File: src/rtl/params_pkg.sv
// Shared multiply/divide operation encoding and operand-sign helpers.
package params_pkg;

  typedef enum logic [2:0] {
    OpMul    = 3'd0,
    OpMulh   = 3'd1,
    OpMulhsu = 3'd2,
    OpMulhu  = 3'd3,
    OpDiv    = 3'd4,
    OpDivu   = 3'd5,
    OpRem    = 3'd6,
    OpRemu   = 3'd7
  } muldiv_op_t;

  // Returns {rs1 is signed, rs2 is signed}.
  function automatic logic [1:0] op_signed(input muldiv_op_t op);
    case (op)
      OpMul, OpMulh, OpDiv, OpRem: return 2'b11;
      OpMulhsu:                    return 2'b10;
      default:                     return 2'b00;
    endcase
  endfunction

  function automatic logic op_is_div(input muldiv_op_t op);
    return op inside {OpDiv, OpDivu, OpRem, OpRemu};
  endfunction

endpackage

File: src/rtl/muldiv_step.sv
// One iteration of shift-add multiply or restoring divide on unsigned magnitudes.
module muldiv_step (
  input  logic        is_div_i,
  input  logic [31:0] hi_i,
  input  logic [31:0] lo_i,
  input  logic [31:0] operand_i,
  output logic [31:0] hi_o,
  output logic [31:0] lo_o
);

  logic [32:0] sum;
  logic [32:0] shifted;
  logic [31:0] rem_sub;
  logic        fits;

  always_comb begin
    sum     = {1'b0, hi_i} + (lo_i[0] ? {1'b0, operand_i} : 33'd0);
    shifted = {hi_i, lo_i[31]};
    fits    = shifted >= {1'b0, operand_i};
    // The true difference is below the divisor, so the low 32 bits are exact.
    rem_sub = shifted[31:0] - operand_i;
    if (is_div_i) begin
      hi_o = fits ? rem_sub : shifted[31:0];
      lo_o = {lo_i[30:0], fits};
    end else begin
      hi_o = sum[32:1];
      lo_o = {sum[0], lo_i[31:1]};
    end
  end

endmodule

File: src/rtl/muldiv_seq.sv
// Sequential RV32M multiply/divide unit. Optional MULDIV_FAST_MUL_EN selects a
// single-cycle multiplier; otherwise every multiply runs the 32-step iterative path.
module muldiv_seq
  import params_pkg::*;
(
  input  logic        clk_i,
  input  logic        rst_ni,
  input  logic        start_i,
  input  logic [2:0]  op_i,
  input  logic [31:0] a_i,
  input  logic [31:0] b_i,
  input  logic        kill_i,
  output logic        stall_o,
  output logic        done_o,
  output logic [31:0] result_o
);

  localparam logic [1:0] StIdle  = 2'd0;
  localparam logic [1:0] StCalc  = 2'd1;
  localparam logic [1:0] StFixup = 2'd2;
  localparam logic [1:0] StDone  = 2'd3;

  logic [1:0]  state_q, state_d;
  logic [4:0]  cnt_q, cnt_d;
  muldiv_op_t  op_q, op_d;
  logic        neg_q, neg_d;
  logic        neg_a_q, neg_a_d;
  logic [31:0] opnd_q, opnd_d;
  logic [31:0] hi_q, hi_d;
  logic [31:0] lo_q, lo_d;
  logic [31:0] result_q, result_d;

  muldiv_op_t  op_in;
  logic [1:0]  sgn;
  logic        a_neg, b_neg, in_div, div_zero, div_ovf, accept;
  logic [31:0] mag_a, mag_b;
  logic [31:0] step_hi, step_lo;
  logic [63:0] prod_fix;
  logic [31:0] fix_result;

  assign op_in    = muldiv_op_t'(op_i);
  assign sgn      = op_signed(op_in);
  assign a_neg    = sgn[1] & a_i[31];
  assign b_neg    = sgn[0] & b_i[31];
  assign mag_a    = a_neg ? -a_i : a_i;
  assign mag_b    = b_neg ? -b_i : b_i;
  assign in_div   = op_is_div(op_in);
  assign div_zero = in_div && (b_i == 32'd0);
  assign div_ovf  = (op_in inside {OpDiv, OpRem}) && (a_i == 32'h8000_0000) && (b_i == '1);
  assign accept   = (state_q == StIdle) && start_i && !kill_i;

`ifdef MULDIV_FAST_MUL_EN
  logic signed [65:0] fast_prod;
  assign fast_prod = $signed({a_neg, a_i}) * $signed({b_neg, b_i});
`endif

  muldiv_step u_step (
    .is_div_i  (op_is_div(op_q)),
    .hi_i      (hi_q),
    .lo_i      (lo_q),
    .operand_i (opnd_q),
    .hi_o      (step_hi),
    .lo_o      (step_lo)
  );

  // Multiply leaves the product in {hi, lo}; divide leaves remainder in hi, quotient in lo.
  always_comb begin
    prod_fix   = neg_q ? -{hi_q, lo_q} : {hi_q, lo_q};
    fix_result = prod_fix[63:32];
    unique case (op_q)
      OpMul:                     fix_result = prod_fix[31:0];
      OpMulh, OpMulhsu, OpMulhu: fix_result = prod_fix[63:32];
      OpDiv, OpDivu:             fix_result = neg_q ? -lo_q : lo_q;
      OpRem, OpRemu:             fix_result = neg_a_q ? -hi_q : hi_q;
    endcase
  end

  always_comb begin
    state_d  = state_q;
    cnt_d    = cnt_q;
    op_d     = op_q;
    neg_d    = neg_q;
    neg_a_d  = neg_a_q;
    opnd_d   = opnd_q;
    hi_d     = hi_q;
    lo_d     = lo_q;
    result_d = result_q;
    case (state_q)
      StIdle: begin
        if (accept) begin
          op_d    = op_in;
          neg_d   = a_neg ^ b_neg;
          neg_a_d = a_neg;
          hi_d    = 32'd0;
          lo_d    = in_div ? mag_a : mag_b;
          opnd_d  = in_div ? mag_b : mag_a;
          if (div_zero) begin
            result_d = (op_in inside {OpRem, OpRemu}) ? a_i : 32'hFFFF_FFFF;
            state_d  = StDone;
          end else if (div_ovf) begin
            result_d = (op_in == OpRem) ? 32'd0 : 32'h8000_0000;
            state_d  = StDone;
`ifdef MULDIV_FAST_MUL_EN
          end else if (!in_div) begin
            result_d = (op_in == OpMul) ? fast_prod[31:0] : fast_prod[63:32];
            state_d  = StDone;
`endif
          end else begin
            state_d = StCalc;
          end
        end
      end
      StCalc: begin
        if (kill_i) begin
          state_d = StIdle;
          cnt_d   = 5'd0;
        end else begin
          hi_d  = step_hi;
          lo_d  = step_lo;
          cnt_d = cnt_q + 5'd1;
          if (cnt_q == 5'd31) state_d = StFixup;
        end
      end
      StFixup: begin
        if (kill_i) begin
          state_d = StIdle;
        end else begin
          result_d = fix_result;
          state_d  = StDone;
        end
      end
      default: state_d = StIdle;
    endcase
  end

  always_ff @(posedge clk_i) begin
    if (!rst_ni) begin
      state_q  <= StIdle;
      cnt_q    <= 5'd0;
      op_q     <= OpMul;
      neg_q    <= 1'b0;
      neg_a_q  <= 1'b0;
      opnd_q   <= 32'd0;
      hi_q     <= 32'd0;
      lo_q     <= 32'd0;
      result_q <= 32'd0;
    end else begin
      state_q  <= state_d;
      cnt_q    <= cnt_d;
      op_q     <= op_d;
      neg_q    <= neg_d;
      neg_a_q  <= neg_a_d;
      opnd_q   <= opnd_d;
      hi_q     <= hi_d;
      lo_q     <= lo_d;
      result_q <= result_d;
    end
  end

  assign stall_o  = accept || (state_q == StCalc) || (state_q == StFixup);
  assign done_o   = (state_q == StDone) && !kill_i;
  assign result_o = result_q;

endmodule
File: config.mk
export PLATFORM = asap7
export DESIGN_NAME = muldiv_seq
export DESIGN_NICKNAME = d
export VERILOG_FILES = /design/src/rtl/params_pkg.sv /design/src/rtl/muldiv_step.sv /design/src/rtl/muldiv_seq.sv
export SDC_FILE = /design/constraint.sdc
export NUM_CORES = 1
export LEC_CHECK = 0
export BUFFER_PORTS_ARGS = -buffer_cell BUFx2_ASAP7_75t_R
export CORE_MARGIN = 2
export CORE_UTILIZATION = 47
export CORNER = TC
export CTS_CLUSTER_SIZE = 12
export DETAILED_ROUTE_END_ITERATION = 16
export PLACE_DENSITY = 0.79
export REMOVE_ABC_BUFFERS = 1
export SLEW_MARGIN = 25
export SYNTH_ARGS = -nofsm -noshare
export SYNTH_HDL_FRONTEND = slang
export SYNTH_SLANG_ARGS = --single-unit
File: constraint.sdc
# times in ps, capacitances in fF
create_clock -name clk_i -period 612 [get_ports clk_i]
set_clock_uncertainty 5 [all_clocks]
set_input_delay 91.8 -clock clk_i [delete_from_list [all_inputs] [get_ports clk_i]]
set_output_delay 91.8 -clock clk_i [all_outputs]
set_load 10 [all_outputs]
; After elaboration in Yosys (flattened, before gate mapping)
; Cells that the tools add are included.
[classes]
reduce_logical = 27
n_eq_ne = 24
addsub = 8
muxes = 34
order_cmp = 1
n_bitwise = 3
[op_table]
columns = operator, n
row1 = $mux W32, 20
row2 = $pmux W32 S2, 3
row3 = $neg A32 Y32, 4
row4 = $pmux W32 S4, 1
row5 = $eq A32 B32 Y1 const B, 2
row6 = $mux W64, 1
row7 = $neg A64 Y64, 1
row8 = $add A32 B33 Y33, 1
row9 = $ge A33 B32 Y1, 1
row10 = $logic_not A32 Y1, 1
row11 = $sub A32 B32 Y32, 1
row12 = $eq A3 B3 Y1 const B, 8
row13 = $mux W2, 6
row14 = $eq A3 B2 Y1 const B, 3
row15 = $reduce_bool A2 Y1, 4
row16 = $reduce_bool A4 Y1, 2
row17 = $eq A3 B1 Y1 const B, 2
row18 = $logic_and A1 B1 Y1, 6
row19 = $logic_not A3 Y1, 2
row20 = $ne A2 B2 Y1 const B, 3
row21 = $ne A3 B3 Y1 const B, 2
row22 = $pmux W2 S3, 1
row23 = $add A5 B1 Y5 const B, 1
row24 = $eq A5 B5 Y1 const B, 1
row25 = 15 further kinds, 20
[totals]
inputBits = 71
output_inout_bits = 34
regBits = 140
wordCells = 106

; Depth between registers and ports, before layout
; Gate-level depths: netlist (run 1).
[depth]
depth_word = 8
mapped_depth = 19
mapped_depth_nobuf = 13

; Hierarchy
; From an unflattened synthesis (run 1), not the netlist that was laid out.
[hier_totals]
cells_unflattened = 2580
area_unflattened_um2 = 290.419
[by_module_without_submodules]
columns = module, area_each_um2, instances, seq_area_each_um2, cells_each
row1 = muldiv_seq, 184.291, 1, 40.824, 1583
row2 = muldiv_step, 106.128, 1, 0.000, 997

; Worst setup path after synthesis (run 1)
; Ideal clock, no wire load.
[synth_path]
path_type = reg-to-reg
from = register lo_q[0]
to = register hi_q[27]
path_buffers = 6
slack_ps = -50.1
arrival_time_ps = 639.3
stages_incl_launch_ff = 20
setup_time_ps = 17.8
required_time_ps = 589.2
period_less_slack_ps = 662.1
path_cell_list = DFFHQNx1 > BUFx2 > BUFx2 > BUFx2 > BUFx2 > BUFx2 > BUFx2 > OR3x1 > FAx1 > INVx1 > OA21x2 > OA21x2 > OA211x2 > OA22x2 > OA31x2 > OR4x1 > AO22x1 > XNOR2x2 > AO22x1 > OA21x2
[synth_via]
elab_chain_cells = 5
[synth_rtl]
columns = item, line
row1 = from (decl), muldiv_seq.sv:30  ; logic [31:0] lo_q, lo_d;
row2 = from (signal assigned), muldiv_seq.sv:155  ; lo_q <= lo_d;
row3 = $mux W32, muldiv_step.sv:17  ; sum = {1'b0, hi_i} + (lo_i[0] ? {1'b0, operand_i} : 33'd0);
row4 = $add A32 B33 Y33, muldiv_step.sv:17
row5 = $mux W32, muldiv_step.sv:22  ; if (is_div_i) begin
row6 = $mux W32, muldiv_seq.sv:114  ; if (kill_i) begin
row7 = $pmux W32 S2, muldiv_seq.sv:88  ; case (state_q)
row8 = to (signal assigned), muldiv_seq.sv:154  ; hi_q <= hi_d;
row9 = to (decl), muldiv_seq.sv:29  ; logic [31:0] hi_q, hi_d;
; No other way between the ends. The select of a mux whose other input is x is not followed.
; A chain may end at the register's enable or synchronous reset.

; Final worst setup path (run 1)
[layout_path]
from = register lo_q[1]
to = register result_q[18] (netlist: result_o[18])
[layout_via]
elab_chain_cells = 5
elab_cells_between_ends = 7
cone_classes = add/sub (2) / mux (5)
[layout_rtl]
columns = item, line
row1 = $neg A64 Y64 / $neg A32 Y32 (equally long branches), "muldiv_seq.sv:68, muldiv_seq.sv:73"
row2 = $mux W64 / $mux W32 (equally long branches), "muldiv_seq.sv:68, muldiv_seq.sv:73"
row3 = $pmux W32 S4 *, muldiv_seq.sv:70  ; unique case (op_q)
row4 = $mux W32 *, muldiv_seq.sv:125  ; if (kill_i) begin
row5 = $pmux W32 S2 *, muldiv_seq.sv:88
row6 = to (signal assigned), muldiv_seq.sv:156  ; result_q <= result_d;
row7 = to (decl), muldiv_seq.sv:31  ; logic [31:0] result_q, result_d;
; Mark *: on every way between the ends. The rest lies on a longest branch, timed or not. The select of a mux whose other input is x is not followed.

==> results.json, run 1 <==
{
  "outcome": "finished clean",
  "arrival_ps": 640,
  "clk_latency_ps": 86,
  "drt_iter0_markers": 612,
  "dieArea_um2": 762.6,
  "area_growth_pct": 5.896,
  "grt_pass1_wl_um": 11290,
  "synth_top_cell_by_area": "DFFHQNx1",
  "worst_pin_slew_ps": 252.1,
  "critPathLaunchType": "flop",
  "clock-sinks": 140,
  "r2r_end": "result_o[18]$_SDFFE_PN0P_",
  "hold_class": "input pin to flop",
  "ios": 105,
  "cts_buffers": 17,
  "min_from": "op_i[0]",
  "dr.pass1.iters": 4,
  "ys_seq_elements": 140,
  "min_period_ps": 570.5,
  "crit_required_ps": 681,
  "finalSetupTns_ps": 0,
  "crit_path_end_kind": "flop",
  "cts_hold_buf": 0,
  "p_per_area_mw_per_mm2": 4138,
  "rows": 86,
  "layout-drive-gt1-share_pct": 47.17,
  "grt_use_total_pct": 11.71,
  "hold_viol": 0,
  "p_leak_nw": 284.7,
  "fin_nets": 2358,
  "synth_common_cells": "XNOR2x2 (248), AO21x1 (213), BUFx2 (185), OA211x2 (159), NAND2x1 (153)",
  "synth_cell_types": 40,
  "path_max_fanout": 8,
  "yosys_warnings": 1,
  "synthTopCellsByArea": "DFFHQNx1 (16%), XNOR2x2 (15%), AO21x1 (7.1%), OA211x2 (7.1%), BUFx2 (5.1%)",
  "syn_inst": 2264,
  "grt_pass1_vias": 19800,
  "slew_violations": 0,
  "dpl.cell_count": 2436,
  "num_antenna_cells": 0,
  "critPathLaunch": "lo_q[1]$_SDFFE_PN0P_",
  "rsz0062_at_grt": "no",
  "io_buffers": 104,
  "cts_tree": "done",
  "yosys.area.top_type_share_pct": 15.57,
  "cts_resized": 0,
  "drv_cap": 0,
  "root_buffer": "BUFx8",
  "gp_congestion": 0.6531,
  "seq_area_frac_synth_pct": 15.57,
  "h-tree-depth": 4,
  "crit_type": "flop to flop",
  "vdd_drop_max_mv": 2.816,
  "grt_max_degree": 79,
  "ant_nets": 0,
  "wirelength_um": 7778,
  "start_util_pct": 47.95,
  "cts_setup_buffers": 0,
  "synth_most_common_cell": "XNOR2x2",
  "ctsLongestPathBuffers": 2,
  "regToRegSetupSlack_ps": 41,
  "syn_avg_cell_area_um2": 0.1158,
  "finalSetupViolCount": 0,
  "async_reset_ff_share_pct": 0,
  "r2r.worst_path.cells": 11,
  "grt_overflow": 0,
  "fmax_mhz": 1753,
  "die_h_um": 27.62,
  "syn-cell-area_um2": 262.1,
  "clk_pin_slew_ps": 14,
  "viasPerCell": 9.268,
  "timing.critical_path.to": "result_o[18]$_SDFFE_PN0P_",
  "die_w_um": 27.62,
  "avgRoutedWirePerCell_um": 3.149,
  "vias": 22890,
  "final_cell_count_no_fill": 2470,
  "synthFlopType": "DFFHQNx1",
  "reg2reg_from": "lo_q[1]$_SDFFE_PN0P_",
  "period_share_pct": 93.22,
  "hpwlAfterDp_um": 6029,
  "slew_headroom_pct": 21.20,
  "drc_errors": 0,
  "coreArea_um2": 546.7
}
-- flip-flops by register name, indices dropped and copies added, names as in the netlist --
name	flops
cnt_q	5
hi_q	32
lo_q	32
neg_a_q	1
neg_q	1
op_q	3
opnd_q	32
result_o	32
state_q	2
-- power breakdown --
group / internal, mW / switching [mW] / total (mW) / leakage, nW
clock network: 0.237 / 0.148 / 0.385 / 11.6
registers: 0.294 / 0.0266 / 0.320 / 31.3
logic: 0.223 / 0.221 / 0.444 / 242
-- metrics by stage --
stage | power (mW) | hold slack, ps | setup slack (ps) | util (%) | instance area [µm²]
6_report | 1.149 | 40.40 | 41.50 | 50.78 | 277.6
4_1_cts | 1.138 | 38.21 | 61.80 | 50.70 | 277.2
3_5_place_dp | 0.7601 | 59.57 | 14.56 | 49.16 | 268.8
3_3_place_gp | 0.7547 | 59.02 | 19.69 | 49.08 | 268.3
2_1_floorplan | 0.6760 | 65.50 | -264.7 | - | 248.3
5_1_grt | 1.167 | 39.20 | 43.59 | 50.78 | 277.6
-- placed cells by master (no fill, tap or decap), drive strengths merged, types with 72 or more instances in the layout --
| master | n |
|---|---|
| OR2 | 72 |
| AND2 | 141 |
| AND3 | 104 |
| DFFHQN | 140 |
| OA211 | 159 |
| AO21 | 213 |
| OR3 | 89 |
| BUF | 211 |
| NOR2 | 93 |
| XNOR2 | 248 |
| OA21 | 113 |
| INV | 157 |
| NAND2 | 153 |
-- critical path: stages (launching register included) --
cell and delay [ps]:
DFFHQNx1 76, AND5x1 60, AND4x1 63, AND4x1 52
AND4x1 50, AND4x1 60, AO21x1 34, OA21x2 25
XNOR2x2 34, AO21x1 25, OA211x2 37, OA211x2 31
-- how the worst min path moves through the flow --
stage,to,slack [ps],depth (start not counted)
after CTS,op_q[0]$_SDFFE_PN0P_,38,2
final,op_q[0]$_SDFFE_PN0P_,40,2
after global routing,op_q[0]$_SDFFE_PN0P_,39,2
after detailed placement,result_o[17]$_SDFFE_PN0P_,60,2
after global placement,result_o[17]$_SDFFE_PN0P_,59,2
after floorplan,hi_q[30]$_SDFFE_PN0P_,66,1
-- layout make-up --
cell class / instances / area (µm²)
fillers: 2612 / 269.1
multi-input cells: 1786 / 201.0
repair buffers: 190 / 15.75
clock inverters: 11 / 1.925
inverters: 150 / 6.576
flip-flops and latches: 140 / 40.88
clock buffers: 21 / 6.503
well taps: 172 / 5.016
-- metal layers --
metal,wire [µm],track usage [%],up-vias
M1,-,-,8090
M2,2441,25.62,12260
M3,3780,24.09,2300
M4,1320,4.308,235
M5,231,2.629,8
M6,4,0,0
M7,0,0,-
-- kinds of logic after synthesis --
group	share of synthesized area, %
fa+ha+maj	1.958
compound gates	30.48
xor+xnor	18.11
simple gates	26.11
buf+inv	7.770
flops	15.57
No activity file was read; power rests on OpenSTA's default activity.
==> run 2, diff against run 1 <==
--- a/config.mk
+++ b/config.mk
@@ -7,11 +7,11 @@
 export LEC_CHECK = 0
 export BUFFER_PORTS_ARGS = -buffer_cell BUFx2_ASAP7_75t_R
 export CORE_MARGIN = 2
-export CORE_UTILIZATION = 47
+export CORE_UTILIZATION = 55
 export CORNER = TC
 export CTS_CLUSTER_SIZE = 12
 export DETAILED_ROUTE_END_ITERATION = 16
-export PLACE_DENSITY = 0.79
+export PLACE_DENSITY = 0.89
 export REMOVE_ABC_BUFFERS = 1
 export SLEW_MARGIN = 25
 export SYNTH_ARGS = -nofsm -noshare
==> results.json, run 2 (synthesized netlist as in run 1, its figures left out) <==
{
  "crit_path_top_delay_cell": "DFFHQNx2",
  "wirelength_um": 7494,
  "avgRoutedWirePerCell_um": 3.058,
  "viasPerCell": 9.388,
  "hpwlAfterDp_um": 5717,
  "reg2reg_from": "lo_q[0]$_SDFFE_PN0P_",
  "grt_use_total_pct": 12.79,
  "crit_path_end_kind": "flop",
  "clk_latency_ps": 83,
  "outcome": "finished clean",
  "clock-sinks": 140,
  "fill_cells": 2137,
  "place_ws_ps": 13.26,
  "start_util_pct": 55.77,
  "drt_iter0_markers": 719,
  "cts_buffers": 17,
  "r2r.worst_path.cells": 12,
  "arrival_ps": 630,
  "multiInputGateArea_um2": 201.0,
  "cp_slowest_stage_delay_ps": 81,
  "h-tree-depth": 4,
  "critPathLaunchType": "flop",
  "grt_overflow": 0,
  "layout_setup_ws_ps": 49.55,
  "drc_errors": 0,
  "layout-drive-gt1-share_pct": 47.01,
  "ant_nets": 0,
  "r2r_end": "hi_q[26]$_SDFFE_PN0P_",
  "whs_path_depth": 2,
  "crit_chain": "BUFx10 > NOR2x1 > XNOR2x2 > AND3x1 > OR3x1 > AO32x1 > AO222x2 > AO21x1 > AND4x1 > OR3x1 > AO21x1 > AO32x1",
  "grt_pass1_wl_um": 11010,
  "clk_pin_slew_ps": 13,
  "grt_max_degree": 73,
  "root_buffer": "BUFx8",
  "comb_power_share_pct": 38.4,
  "final_cell_mix": "XNOR2x2 (248), AO21x1 (213), OA211x2 (159)",
  "io_buffers": 104,
  "rows": 80,
  "finalSetupViolCount": 0,
  "mostFrequentLayoutCell": "XNOR2x2",
  "cts_tree": "done",
  "area_growth_pct": 5.089,
  "rsz0062_at_grt": "no",
  "ctsLongestPathBuffers": 2,
  "slew_violations": 0,
  "min_period_ps": 562.5,
  "dieArea_um2": 667.2,
  "cts_setup_buffers": 0,
  "crit_required_ps": 680,
  "register_area_um2": 40.88,
  "vias": 23010,
  "crit_type": "flop to flop",
  "fin_nets": 2351,
  "drv_cap": 0,
  "grt_pass1_vias": 19850,
  "ios": 105,
  "critical_path_buf_inv_count": 1,
  "coreArea_um2": 470.1,
  "die_w_um": 25.83,
  "cp_top_family": "compound AO/OA/AOI/OAI gates",
  "num_antenna_cells": 0,
  "cts_resized": 0,
  "die_h_um": 25.83,
  "power.switching_mw": 0.3825,
  "final_cell_count_no_fill": 2451,
  "gp_congestion": 0.6661,
  "dr.pass1.iters": 4,
  "hold_viol": 0,
  "p_leak_nw": 282.6,
  "hold_class": "input pin to flop",
  "slew_headroom_pct": 19.23,
  "finalSetupTns_ps": 0,
  "min_from": "op_i[0]",
  "p_int_mw": 0.7567,
  "p_seq_share_pct": 28.4,
  "cts_hold_buf": 0,
  "p_sw_share_pct": 33.57,
  "fmax_mhz": 1778,
  "clkPwrFrac_pct": 33.1,
  "regToRegSetupSlack_ps": 50,
  "period_share_pct": 91.90,
  "worst_pin_slew_ps": 258.5,
  "whs_endpoint": "op_q[0]$_SDFFE_PN0P_",
  "vdd_drop_max_mv": 3.637,
  "p_per_area_mw_per_mm2": 4136,
  "dpl.cell_count": 2419,
  "path_max_fanout": 72,
  "holdWs_ps": 46.20
}
==> run 2: metal layers <==
| metal | vias up | global-route usage, % | wire (µm) |
|---|---|---|---|
| M5 | 20 | 2.654 | 218 |
| M6 | 4 | 0 | 13 |
| M1 | 8076 | - | - |
| M2 | 12240 | 28.05 | 2256 |
| M3 | 2432 | 26.59 | 3664 |
| M7 | - | 0.1249 | 8 |
| M4 | 237 | 4.511 | 1333 |
==> run 2: stage by stage <==
step           power [mW]  area [µm²]  util (%)
2_1_floorplan      0.6760       248.3         -
3_3_place_gp       0.7502       267.4     56.90
3_5_place_dp       0.7568       268.0     57.02
4_1_cts             1.127       275.5     58.61
5_1_grt             1.157       275.5     58.61
6_report            1.139       275.5     58.61
==> run 2: worst max path at each step <==
stage                                    start                        end  cells past startpoint
after floorplan           op_q[2]$_SDFFE_PN0P_  result_o[15]$_SDFFE_PN0P_                      8
after global placement                  b_i[3]   result_o[1]$_SDFFE_PN0P_                     13
after detailed placement                a_i[0]   result_o[2]$_SDFFE_PN0P_                     12
after CTS                 lo_q[0]$_SDFFE_PN0P_  result_o[30]$_SDFFE_PN0P_                     11
after global routing      lo_q[0]$_SDFFE_PN0P_  result_o[30]$_SDFFE_PN0P_                     11
final                     lo_q[0]$_SDFFE_PN0P_      hi_q[26]$_SDFFE_PN0P_                     12
==> run 2: power groups by stage <==
stage | clock network (mW) | registers, mW | logic (mW)
floorplan | 0 | 0.336 | 0.340
global placement | 0 | 0.330 | 0.420
detailed placement | 0 | 0.330 | 0.427
CTS | 0.375 | 0.323 | 0.429
global route | 0.385 | 0.324 | 0.447
finish | 0.378 | 0.324 | 0.438
==> run 2: worst register-to-register path: stages (launching register included) <==
cell and delay, ps:
DFFHQNx2 81, BUFx10 44, NOR2x1 88, XNOR2x2 44, AND3x1 20, OR3x1 29, AO32x1 37, AO222x2 48
AO21x1 41, AND4x1 32, OR3x1 30, AO21x1 22, AO32x1 31
==> run 2: final cells by class <==
type / count / share of cell area, %
repair buffers: 183 / 5.430
well taps: 160 / 1.694
clock buffers: 27 / 2.530
multi-input cells: 1786 / 72.95
inverters: 150 / 2.387
flip-flops and latches: 140 / 14.84
clock inverters: 5 / 0.1746
==> run 3, diff against run 2 <==
--- a/config.mk
+++ b/config.mk
@@ -6,6 +6,7 @@
 export NUM_CORES = 1
 export LEC_CHECK = 0
 export BUFFER_PORTS_ARGS = -buffer_cell BUFx2_ASAP7_75t_R
+export CORE_ASPECT_RATIO = 1.1
 export CORE_MARGIN = 2
 export CORE_UTILIZATION = 55
 export CORNER = TC
==> results.json, run 3 (synthesized netlist as in run 1, its figures left out) <==
{
  "place_ws_ps": 9.165,
  "hold_class": "input pin to flop",
  "cts_resized": 0,
  "hold_viol": 0,
  "crit_required_ps": 681,
  "cp_slowest_stage_delay_ps": 77,
  "num_antenna_cells": 0,
  "io_buffers": 104,
  "dieArea_um2": 667.4,
  "min_period_ps": 558.8,
  "start_util_pct": 55.74,
  "crit_type": "flop to flop",
  "period_share_pct": 91.31,
  "worst_pin_slew_ps": 225.0,
  "crit_path_top_delay_cell": "DFFHQNx1",
  "rows": 84,
  "ctsLongestPathBuffers": 2,
  "fin_nets": 2350,
  "power_mw": 1.125,
  "final_cell_count_no_fill": 2457,
  "p_per_area_mw_per_mm2": 4086,
  "finalSetupViolCount": 0,
  "grt_pass1_wl_um": 10910,
  "clock-sinks": 140,
  "dr.pass1.iters": 4,
  "finalSetupTns_ps": 0,
  "outcome": "finished clean",
  "dpl_cell_area_um2": 268.1,
  "arrival_ps": 627,
  "p_leak_nw": 281.5,
  "wirelength_um": 7357,
  "layout_setup_ws_ps": 53.15,
  "die_h_um": 26.90,
  "cts_setup_buffers": 0,
  "slew_headroom_pct": 29.69,
  "final_area_um2": 275.2,
  "path_max_fanout": 8,
  "crit_path_end_kind": "flop",
  "ant_nets": 0,
  "drc_errors": 0,
  "gp_congestion": 0.6770,
  "root_buffer": "BUFx8",
  "vias": 22940,
  "cts_tree": "done",
  "die_w_um": 24.82,
  "crit_chain": "AND5x1 > AND4x1 > AND4x1 > AND2x2 > AND4x1 > AND5x1 > OA21x2 > OA21x2 > XNOR2x2 > AO21x1 > AO32x1",
  "final_cell_mix": "XNOR2x2 (248), AO21x1 (213), OA211x2 (159)",
  "cts_hold_buf": 0,
  "cts_buffers": 17,
  "dpl.cell_count": 2426,
  "clk_pin_slew_ps": 15,
  "grt_pass1_vias": 20020,
  "vdd_drop_max_mv": 3.009,
  "hpwlAfterDp_um": 5687,
  "grt_use_total_pct": 12.63,
  "cp_common_cell": "AND4x1",
  "ios": 105,
  "area_growth_pct": 4.983,
  "avgRoutedWirePerCell_um": 2.994,
  "rsz0062_at_grt": "no",
  "critPathLaunchType": "flop",
  "fmax_mhz": 1789,
  "drv_cap": 0,
  "clk_latency_ps": 85,
  "layout-drive-gt1-share_pct": 46.96,
  "coreArea_um2": 470.3,
  "grt_overflow": 0,
  "viasPerCell": 9.337,
  "slew_violations": 0,
  "grt_max_degree": 74,
  "h-tree-depth": 4,
  "mostFrequentLayoutCell": "XNOR2x2",
  "drt_iter0_markers": 761
}
## run 3: path summary, 6_finish.rpt
path                             from  depth (start not counted)  slack, ps                         to
max              lo_q[1]$_SDFFE_PN0P_                         11         53  result_o[20]$_SDFFE_PN0P_
min                           op_i[0]                          2         42       op_q[0]$_SDFFE_PN0P_
max reg2reg      lo_q[1]$_SDFFE_PN0P_                         11         53  result_o[20]$_SDFFE_PN0P_
min reg2reg  result_o[9]$_SDFFE_PN0P_                          2         60   result_o[9]$_SDFFE_PN0P_
## run 3: per-layer routing
metal | wire length (µm) | vias up | GRT usage [%]
M7 | 7 | - | 0.07468
M6 | 11 | 6 | 0.02767
M5 | 342 | 18 | 3.983
M4 | 1153 | 321 | 3.693
M3 | 3789 | 2429 | 27.55
M2 | 2053 | 12090 | 25.52
M1 | - | 8073 | -
## run 3: cell type report
type                       instances  area, µm²
timing repair buffer             182      14.76
sequential                       140      40.88
tap                              168      4.899
clock buffer                      21      6.182
inverter                         150      6.576
clock inverter                    10     0.9623
fill                            2100      195.1
multi-input combinational       1786      201.0
## run 3: where the power goes
group | internal [mW] | switching (mW)
combinational | 0.222 | 0.215
sequential | 0.294 | 0.0300
clock | 0.223 | 0.141
## run 3: per-stage QoR
step / util [%] / hold WS [ps]
2_1_floorplan: - / 65.50
3_3_place_gp: 57.00 / 58.37
3_5_place_dp: 57.00 / 59.53
4_1_cts: 58.52 / 37.10
5_1_grt: 58.52 / 41.37
6_report: 58.52 / 41.68
## run 3: worst max-delay path: cells and delay by family (launching register included)
family	cells	cell delay, ps
simple gates	6	296
compound gates	4	127
xor+xnor	1	36
flops	1	76
